$ cat src/rtl/l4_demux8_ser2par.sv
`default_nettype none
// ============================================================================
// Module      : l4_demux8_ser2par
// Description : 1:8 word demux; packs a word stream into eight slot registers
//               and holds the frame until the consumer acknowledges it.
// Revision    : 1.0 - initial release
// ============================================================================
module l4_demux8_ser2par #(
    parameter int NBITS = 8
) (
    input  logic             clk,
    input  logic             reset,
    input  logic             in_valid,
    output logic             in_ready,
    input  logic [NBITS-1:0] din,
    input  logic             in_last,
    output logic [NBITS-1:0] out0,
    output logic [NBITS-1:0] out1,
    output logic [NBITS-1:0] out2,
    output logic [NBITS-1:0] out3,
    output logic [NBITS-1:0] out4,
    output logic [NBITS-1:0] out5,
    output logic [NBITS-1:0] out6,
    output logic [NBITS-1:0] out7,
    output logic             out_valid,
    output logic [3:0]       out_cnt,
    input  logic             out_ack
);

    typedef enum logic [0:0] {
        ST_FILL = 1'b0,
        ST_FULL = 1'b1
    } state_t;

    localparam logic [2:0] c_LAST_IDX = 3'd7;

    state_t           r_state_q, w_state_d;
    logic [2:0]       r_idx_q,   w_idx_d;
    logic [3:0]       r_cnt_q,   w_cnt_d;
    logic [NBITS-1:0] r_slot_q [8];
    logic [NBITS-1:0] w_slot_d [8];
    logic             w_accept;

    assign w_accept = in_valid && (r_state_q == ST_FILL);

    always_comb begin
        w_state_d = r_state_q;
        w_idx_d   = r_idx_q;
        w_cnt_d   = r_cnt_q;
        for (int k = 0; k < 8; k++) begin
            w_slot_d[k] = r_slot_q[k];
        end

        case (r_state_q)
            ST_FILL: begin
                if (w_accept) begin
                    w_slot_d[r_idx_q] = din;
                    w_idx_d           = r_idx_q + 3'd1;
                    // Frame closes on the 8th word or on in_last, whichever first
                    if (r_idx_q == c_LAST_IDX || in_last) begin
                        w_state_d = ST_FULL;
                        w_cnt_d   = {1'b0, r_idx_q} + 4'd1;
                        w_idx_d   = 3'd0;
                    end
                end
            end
            ST_FULL: begin
                if (out_ack) begin
                    w_state_d = ST_FILL;
                    w_idx_d   = 3'd0;
                    w_cnt_d   = 4'd0;
                    for (int k = 0; k < 8; k++) begin
                        w_slot_d[k] = '0;
                    end
                end
            end
            default: begin
                w_state_d = ST_FILL;
            end
        endcase
    end

    always_ff @(posedge clk) begin
        if (reset) begin
            r_state_q <= ST_FILL;
            r_idx_q   <= 3'd0;
            r_cnt_q   <= 4'd0;
            for (int k = 0; k < 8; k++) begin
                r_slot_q[k] <= '0;
            end
        end else begin
            r_state_q <= w_state_d;
            r_idx_q   <= w_idx_d;
            r_cnt_q   <= w_cnt_d;
            for (int k = 0; k < 8; k++) begin
                r_slot_q[k] <= w_slot_d[k];
            end
        end
    end

    // Handshake outputs decode the state register only
    assign in_ready  = (r_state_q == ST_FILL);
    assign out_valid = (r_state_q == ST_FULL);
    assign out_cnt   = r_cnt_q;

    assign out0 = r_slot_q[0];
    assign out1 = r_slot_q[1];
    assign out2 = r_slot_q[2];
    assign out3 = r_slot_q[3];
    assign out4 = r_slot_q[4];
    assign out5 = r_slot_q[5];
    assign out6 = r_slot_q[6];
    assign out7 = r_slot_q[7];

endmodule
`default_nettype wire
$ cat config.mk
export PLATFORM = ihp-sg13g2
export DESIGN_NAME = l4_demux8_ser2par
export DESIGN_NICKNAME = d
export VERILOG_FILES = /design/src/rtl/l4_demux8_ser2par.sv
export SDC_FILE = /design/constraint.sdc
export NUM_CORES = 1
export LEC_CHECK = 0
export BUFFER_PORTS_ARGS = -buffer_cell sg13g2_buf_2
export CAP_MARGIN = 10
export CELL_PAD_IN_SITES_DETAIL_PLACEMENT = 0
export CELL_PAD_IN_SITES_GLOBAL_PLACEMENT = 1
export CORE_ASPECT_RATIO = 1.1
export CORE_UTILIZATION = 46
export CTS_BUF_LIST = sg13g2_buf_8 sg13g2_buf_16
export DETAILED_ROUTE_END_ITERATION = 7
export HOLD_SLACK_MARGIN = 0.1
export PLACE_DENSITY = 0.92
export SLEW_MARGIN = 15
export SYNTH_ARGS = -nofsm -noshare
export SYNTH_HDL_FRONTEND = slang
export SYNTH_SLANG_ARGS = --single-unit
$ cat constraint.sdc
create_clock -name clk -period 2.4 [get_ports clk]
set_input_delay 0.24 -clock clk [delete_from_list [all_inputs] [get_ports clk]]
set_output_delay 0.24 -clock clk [all_outputs]
set_load 0.05 [all_outputs]
==> reports/metrics.yaml, run 1 <==
outcome: "complete, but fails checks"
violations: "fanout limit"
finalClockSkew_ns: 0.0165
post_drt_via_cell_ratio: 5.42
start_util_pct: 47.1
io_buffers: 82
setup_tns_ns: 0
ys_ff_latch: 72
drt_iter0_drc: 160
yosysWarnings: 1
cts.sinks: 72
fin_nets: 556
clk_pin_slew_ns: 0.03
cp.arrival_ns: 1.63
cts_tree: "done"
grt_pass1_vias: 3140
drt_pass1_iterations: 5
place_congestion: 0.494
cts_buffer_depth: 2
clkLatencyLatePin_ns: 0.30
routedWlPerCell_um: 24.5
critPathCaptureType: "register"
grt_usage_pct: 8.07
drcViolationCount: 0
nWellTaps: 0
drv_slew: 0
syn_area_mm2: 0.00637
rsz0062_at_grt: "no"
grt_overflow: 0
cp_slowest_cell: "o21ai_1"
die_x_um: 147
ys_seq_area_share_pct: 55.4
grt_pass1_wl_mm: 21.0
powerDensity_mw_per_mm2: 393
finalHoldViolCount: 0
ioPinCount: 83
final_util_pct: 60.8
crit_fanout: 8
postSynthAreaPerCell_um2: 16.6
worst-setup-path-type: "register to register"
worstMarginPinSlew_ns: 0.485
grt_use_metal2_pct: 21.1
syn_inst: 384
antenna_found_initial: 0
layout_common_cells: "82 x buf_2, 72 x dfrbpq_1, 72 x tiehi"
routed_wl_mm: 13.5
cpPeakStageDelay_ns: 0.44
leakagePower_nw: 374
fanout_violations: 1
cts-root-buf: "buf_8"
setup_viol_count_final: 0
ir_drop_mv: 3.83
grt_max_degree: 17
diodes: 0
min_period_ns: 1.46
cp_cell_sequence: "buf_1, buf_1, nand3b_1, o21ai_1, o21ai_1, nor2b_1"
cts-resized-gates: 0
area_growth_pct: 29.1
cp_data_required_time_ns: 2.57
layout_commonest_cell: "buf_2"
fmax_mhz: 684
rows: 32
start_kind: "register"
grt_busiest_layer: "Metal2"
use_metal3_pct: 12.2
cts_made_buffers: 17
timing.max_slew.rel_slack_pct: 80.7
synth.distinct_cells: 33
period_share_pct: 60.9
vias: 2977
die_y_um: 158
place.detailed.hpwl_mm: 10.2
hp-class: "input port to register"
gr-usage-metal4_pct: 0
maxCapViolCount: 0
cts.htree.levels: 4
ant_nets: 0
drive_gt1_share_pct: 19.3
core-area_mm2: 0.0135
die_area_mm2: 0.0233
-- registers in the layout, indices dropped and copies added, names as in the netlist --
name and cells:
r_slot_q 64, out_cnt 4, r_idx_q 3, out_valid 1
-- worst max-delay path: cells and delay by family, from the launching register on --
family | cells | cell delay (ns)
AOI/OAI and AO/OA | 2 | 0.57
and+or+nand+nor | 2 | 0.30
buffers and inverters | 2 | 0.30
DFF | 1 | 0.17
-- worst paths after layout --
path	depth (start not counted)	start	end	slack [ns]
max	6	out_valid	r_slot_q[3][5]	0.94
min	4	in_last	r_idx_q[1]	0.17
max reg2reg	6	out_valid	r_slot_q[3][5]	0.94
min reg2reg	2	r_slot_q[1][4]	r_slot_q[1][4]	0.30
-- metrics by stage --
step	total power (W)	hold WS, ns	cells	instance area (µm²)	setup slack [ns]
final	0.00323	0.169	549	8220	0.939
after global routing	0.00332	0.165	549	8220	0.843
after CTS	0.00324	0.105	548	8210	0.958
after detailed placement	0.00182	0.287	523	7410	0.960
after global placement	0.00182	0.285	523	7410	1.01
after floorplan	0.00178	0.369	455	6890	1.32
-- per-layer routing --
layer / vias to the layer above / share of wire [%] / wire, µm
Metal5: - / 0.052 / 7
Metal1: 1584 / - / -
Metal2: 1338 / 55 / 7380
Metal3: 50 / 43 / 5810
Metal4: 5 / 2.0 / 271
-- power breakdown --
group,internal [W],total (W),switching (W)
logic,0.0000413,0.000154,0.000113
clock network,0.00101,0.00142,0.000416
registers,0.00165,0.00165,0.00000657
total,0.00269,0.00323,0.000535
-- cell type report --
cell class,count,area (µm²)
tie,72,523
sequential,72,3530
timing repair buffer,109,949
fill,742,5310
multi-input combinational,253,2330
inverter,18,98.0
clock inverter,8,43.5
clock buffer,17,749
-- what timing repair did --
item / CTS / global route
setup buffers: 0 / 0
hold endpoints to repair: 0 / 3
hold buffers: 0 / 1
-- Yosys cell counts --
cell	number	share of area [%]
nor3_2	1	0.26
nand2b_2	1	0.23
o21ai_1	20	2.8
nand3_1	41	5.8
buf_2	15	2.1
nand2b_1	4	0.57
xor2_1	1	0.23
buf_4	3	0.68
nand3b_1	14	2.8
nor4_1	2	0.34
tiehi	1	0.11
nand4_1	1	0.17
nor2b_1	16	2.3
a21oi_2	1	0.23
a22oi_1	10	1.7
xnor2_1	1	0.23
dfrbpq_1	72	55
a21oi_1	44	6.3
and3_2	1	0.20
buf_1	18	2.1
or2_1	17	2.4
or4_1	1	0.23
mux2_1	1	0.28
nor2_2	2	0.34
nor2b_2	1	0.20
and3_1	1	0.20
nor2_1	12	1.4
nand2_1	46	5.2
and2_1	10	1.4
buf_8	4	1.5
or3_1	3	0.60
nor3_1	1	0.14
inv_1	18	1.5
-- cells by family after synthesis --
| family | Yosys count | share of synthesized area, % |
|---|---|---|
| XOR/XNOR | 2 | 0.456 |
| multiplexers | 1 | 0.285 |
| other | 1 | 0.114 |
| flip-flops | 72 | 55.4 |
| AND/OR/NAND/NOR | 175 | 24.8 |
| buffers and inverters | 58 | 7.89 |
| AO/OA/AOI/OAI | 75 | 11.0 |
Note: power is estimated with default switching activity, not from simulation.
==> inputs of run 2 (changes only) <==
- CORE_UTILIZATION: 46 -> 39
- PLACE_DENSITY: 0.92 -> 0.84
- clock period: 2.4 -> 1.3 ns (I/O delays scaled with it)
==> run 2 against run 1 <==
  * The run still ends with fanout limit unresolved
  * Setup slack got worse by 0.86 ns
  * Combinational power up 94%
  * Die area grew 14%
  * Clock power is 85% higher
  * Critical endpoint is now r_slot_q[2][9]
  * Largest power group unchanged
==> reports/metrics.yaml, run 2 (same netlist as run 1, synthesis figures left out) <==
outcome: "complete, but fails checks"
violations: "fanout limit"
worst-setup-path-type: "input port to register"
period_share_pct: 94.1
finalClockSkew_ns: 0.00656  # -0.00997 ns
routedWlPerCell_um: 24.9  # +1.7%
critPathCaptureType: "register"
die_area_mm2: 0.0265  # +14%
regMostFlops: "r_slot_q"
cp_top_family: "buffers and inverters"
layout_common_cells: "85 x buf_2, 72 x dfrbpq_1, 72 x tiehi"
die_y_um: 169  # +6.7%
critPathLaunch: "in_valid"
hp-class: "input port to register"
routed_wl_mm: 13.9  # +3.1%
core-area_mm2: 0.0161  # +19%
r2r-start: "out_valid"
cp_cell_sequence: "dlygate4sd3_1, buf_2, nor2b_2, buf_4, and2_1, nand2_1, a21oi_1"
rows: 35  # +9.4%
ir_drop_mv: 8.92  # +130%
place.detailed.hpwl_mm: 10.6  # +3.9%
wl_metal3_mm: 6.28  # +8.0%
cp_num_buf_inv: 3  # +1
drcViolationCount: 0  # unchanged
layout_commonest_cell: "buf_2"
setup_ws_ns: 0.0772  # -0.862 ns
endpoint: "r_slot_q[2][9]"
fmax_mhz: 818
vias: 3066  # +3.0%
setup_tns_ns: 0  # unchanged
clk_pin_slew_ns: 0.03  # about the same
setup_viol_count_final: 0  # unchanged
post_drt_via_cell_ratio: 5.50  # +1.5%
start_util_pct: 39.6  # -7.4 points
clkLatencyLatePin_ns: 0.29  # about the same
nWellTaps: 0  # unchanged
reg2reg_slack_ns: 0.09  # -0.85 ns
pre_cts_slack_ns: 0.103  # -0.858 ns
leakagePower_nw: 526  # +41%
timing.max_slew.rel_slack_pct: 85.4  # +4.7 points
maxCapViolCount: 0  # unchanged
grt_usage_pct: 7.32  # -0.75 points
cts-root-buf: "buf_8"
r2r-end: "r_slot_q[3][5]"
place_congestion: 0.521  # +5.4%
cts_buffer_depth: 2  # unchanged
drive_gt1_share_pct: 20.3  # +0.98 points
drv_slew: 0  # unchanged
fin_nets: 564  # +1.4%
cp.arrival_ns: 1.39  # -0.24 ns
cp_slowest_cell: "dlygate4sd3_1"
cts_tree: "done"
drt_pass1_iterations: 4  # -1
worstMarginPinSlew_ns: 0.366  # -0.118 ns
rsz0062_at_grt: "no"
finalHoldViolCount: 0  # unchanged
largest_reg_flops: 64  # unchanged
ioPinCount: 83  # unchanged
min_period_ns: 1.22
cpPeakStageDelay_ns: 0.34  # -0.10 ns
drt_iter0_drc: 147  # -8.1%
cp_num_cells: 7  # +1
ant_nets: 0  # unchanged
grt_pass1_wl_mm: 21.4  # +2.1%
grt_pass1_vias: 3147  # +0.22%
crit_fanout: 8  # unchanged
cp_data_required_time_ns: 1.46  # -1.11 ns
cts.htree.levels: 4  # unchanged
diodes: 0  # unchanged
die_x_um: 157  # +6.6%
metal2Wirelength_mm: 7.30  # -1.1%
grt_overflow: 0  # unchanged
cts.sinks: 72  # unchanged
cts_made_buffers: 17  # unchanged
antenna_found_initial: 0  # unchanged
area_growth_pct: 30.7
powerDensity_mw_per_mm2: 718  # +83%
fanout_violations: 1  # unchanged
io_buffers: 82  # unchanged
reg2reg_depth: 6  # unchanged
start_kind: "input port"
grt_max_degree: 17  # unchanged
wl_metal4_um: 292  # +7.7%
[run 2: repair_timing]
item,in CTS,in global routing
endpoints found under the setup margin,0,14
hold endpoints to repair,5,0
setup buffers,0,2
resized for setup,0,3
hold buffers,3,0
[run 2: worst min path at each step]
stage	to	slack (ns)	cells past startpoint	startpoint
after floorplan	r_idx_q[1]	0.26	3	in_last
after global placement	r_slot_q[2][7]	0.29	2	r_slot_q[2][7]
after detailed placement	r_slot_q[2][7]	0.29	2	r_slot_q[2][7]
after CTS	r_slot_q[1][14]	0.17	5	din[6]
after global routing	r_slot_q[1][11]	0.19	5	din[3]
final	r_slot_q[1][14]	0.17	5	din[6]
[run 2: worst min-delay path, delay by kind of cell]
kind	cells	cell delay, ns
AOI/OAI and AO/OA	1	0.04
and+or+nand+nor	3	0.19
buffers and inverters	1	0.07
[run 2: final cells by class]
type | count | area (µm²)
sequential | 72 | 3530
inverter | 18 | 98.0
clock inverter | 8 | 43.5
fill | 937 | 7740
multi-input combinational | 253 | 2340
tie | 72 | 523
timing repair buffer | 117 | 1050
clock buffer | 17 | 749
[run 2: power breakdown]
part           internal (W)  switching, W  total, W
Clock               0.00186      0.000770   0.00263
Combinational     0.0000861      0.000212  0.000298
Sequential          0.00304     0.0000138   0.00305
[run 2: per-stage QoR]
stage                     area, µm²  total power, W  hold slack [ns]  cells  util (%)
after global routing           8330         0.00614            0.190    557      51.8
after floorplan                6890         0.00329            0.259    455         -
after global placement         7450         0.00336            0.287    527      46.4
after detailed placement       7450         0.00336            0.289    527      46.4
after CTS                      8290         0.00600            0.166    555      51.6
final                          8330         0.00598            0.174    557      51.8
[run 2: routing by layer]
metal,global-route usage (%),share of wire [%],vias up
Metal2,18.1,53,1387
Metal1,-,-,1609
Metal4,0.118,2.1,4
Metal5,0,0.16,-
Metal3,11.7,45,66
==> inputs of run 3 (changes only) <==
- CTS_BUF_LIST: sg13g2_buf_8 sg13g2_buf_16 -> unset
- SKIP_LAST_GASP: unset -> 1
==> run 3 against run 2 <==
  * First-iteration DRC count is 8.2% higher
  * Highest routed layer unchanged
  * Setup slack got worse by 0.020 ns
  * Critical endpoint is now r_slot_q[2][8]
  * Non-clock buffer count decreased by 1
  * Via count increased by 0.13%
  * Flip-flop and latch count unchanged
  * Combinational power about the same
  * Clock power is 41% lower
  * Sequential share of layout area increased by 2.0 points
  * The flow still finishes with violations (fanout limit)
  * Die area unchanged
  * Global-route usage down 0.083 points
  * Critical path depth fell by 2
==> reports/metrics.yaml, run 3 (same netlist as run 1, synthesis figures left out) <==
rows: 35  # unchanged
nFillCells: 962  # +2.7%
post-place-cells: 527  # unchanged
grt_max_degree: 17  # unchanged
grt_pass1_wl_mm: 21.3  # -0.67%
finalNonFillerCells: 556  # -0.18%
powerDensity_mw_per_mm2: 617  # -14%
timing.max_slew.rel_slack_pct: 82.7  # -2.7 points
routed_wl_mm: 13.8  # -0.86%
r2r-start: "r_idx_q[1]"
drv_slew: 0  # unchanged
finalHoldViolCount: 0  # unchanged
finalClockSkew_ns: 0.00591  # -0.000648 ns
area_growth_pct: 24.8
cp.arrival_ns: 1.45  # +0.06 ns
cts_made_buffers: 17  # unchanged
cts-root-buf: "buf_4"
ir_drop_mv: 8.73  # -2.1%
die_area_mm2: 0.0265  # unchanged
ioPinCount: 83  # unchanged
cp_data_required_time_ns: 1.51  # +0.05 ns
post_drt_via_cell_ratio: 5.52  # +0.31%
nWellTaps: 0  # unchanged
fmax_mhz: 805  # -1.6%
cts.htree.levels: 4  # unchanged
leakagePower_nw: 538  # +2.4%
drive_gt1_share_pct: 19.8  # -0.50 points
drt_pass1_iterations: 4  # unchanged
drcViolationCount: 0  # unchanged
start_kind: "register"
layout_common_cells: "84 x buf_2, 72 x dfrbpq_1, 72 x tiehi"
cts_tree: "done"
diodes: 0  # unchanged
ant_nets: 0  # unchanged
violations: "fanout limit"
grt_overflow: 0  # unchanged
cts_buffer_depth: 2  # unchanged
vias: 3070  # +0.13%
core-area_mm2: 0.0161  # unchanged
routedWlPerCell_um: 24.8  # -0.69%
min_from: "din[6]"
outcome: "complete, but fails checks"
worst-setup-path-type: "register to register"
grt_pass1_vias: 3154  # +0.22%
grt_usage_pct: 7.24  # -0.083 points
antenna_found_initial: 0  # unchanged
fin_nets: 563  # -0.18%
reg2reg_depth: 5  # -1
place.detailed.hpwl_mm: 10.6  # unchanged
power_w: 0.00491  # -18%
period_share_pct: 95.6  # +1.5 points
largest_reg_flops: 64  # unchanged
clkLatencyLatePin_ns: 0.34  # +0.05 ns
clk_pin_slew_ns: 0.03  # about the same
fanout_violations: 1  # unchanged
maxCapViolCount: 0  # unchanged
worstHoldPathCells: 5  # unchanged
regMostFlops: "r_slot_q"
worstMarginPinSlew_ns: 0.433  # +0.0666 ns
drt_iter0_drc: 159  # +8.2%
crit_fanout: 8  # unchanged
setup_viol_count_final: 0  # unchanged
die_x_um: 157  # unchanged
hp-class: "input port to register"
critPathCaptureType: "register"
setup_tns_ns: 0  # unchanged
layout_commonest_cell: "buf_2"
start_util_pct: 39.6  # unchanged
rsz0062_at_grt: "no"
cts.sinks: 72  # unchanged
min_period_ns: 1.24  # +0.0198 ns
critPathLaunch: "r_idx_q[1]"
place_congestion: 0.521  # unchanged
io_buffers: 82  # unchanged
die_y_um: 169  # unchanged
==> run 3: routing by layer <==
metal	track usage, %	routed length [µm]
Metal2	18.0	7240
Metal3	11.5	6250
Metal4	0.118	281
Metal5	0	6
==> run 3: metrics by stage <==
stage                     setup slack [ns]  cell area [µm²]  util (%)  hold slack (ns)
after floorplan                      0.219             6890         -            0.259
after global placement               0.134             7450      46.4            0.287
after detailed placement             0.103             7450      46.4            0.289
after CTS                           0.0885             7940      49.4            0.119
after global routing               0.00505             7950      49.5            0.133
final                               0.0573             7950      49.5            0.131
==> run 3: where the power goes <==
group          internal (W)  total [W]  switching, W
combinational     0.0000855   0.000296      0.000210
sequential          0.00303    0.00305     0.0000139
clock              0.000946    0.00156      0.000614
==> run 3: path summary, 6_finish.rpt <==
path	end	slack, ns
worst max-delay path	r_slot_q[2][8]	0.06
worst min-delay path	r_slot_q[1][14]	0.13
worst max register to register	r_slot_q[2][8]	0.06
worst min register to register	r_slot_q[2][7]	0.30
==> run 3: worst max-delay path: stages, from the launching register on <==
cell and delay, ns:
dfrbpq_1 0.25, buf_2 0.15, inv_1 0.10, nand4_1 0.38, nand3_1 0.15, a21oi_1 0.09
==> run 3: what timing repair did <==
action,CTS,global route
endpoints found under the hold margin,9,0
setup buffers,0,1
resized for setup,0,1
endpoints found under the setup margin,0,10
hold buffers,3,0
==> run 3: layout make-up <==
type                            instances  area, µm²  share of cell area, %
Sequential cell                        72       3530                   44.4
Inverter                               18       98.0                   1.23
Clock inverter                          8       43.5                  0.548
Tie cell                               72        523                   6.57
Clock buffer                           17        392                   4.93
Multi-Input combinational cell        253       2330                   29.3
Timing Repair Buffer                  116       1040                   13.0
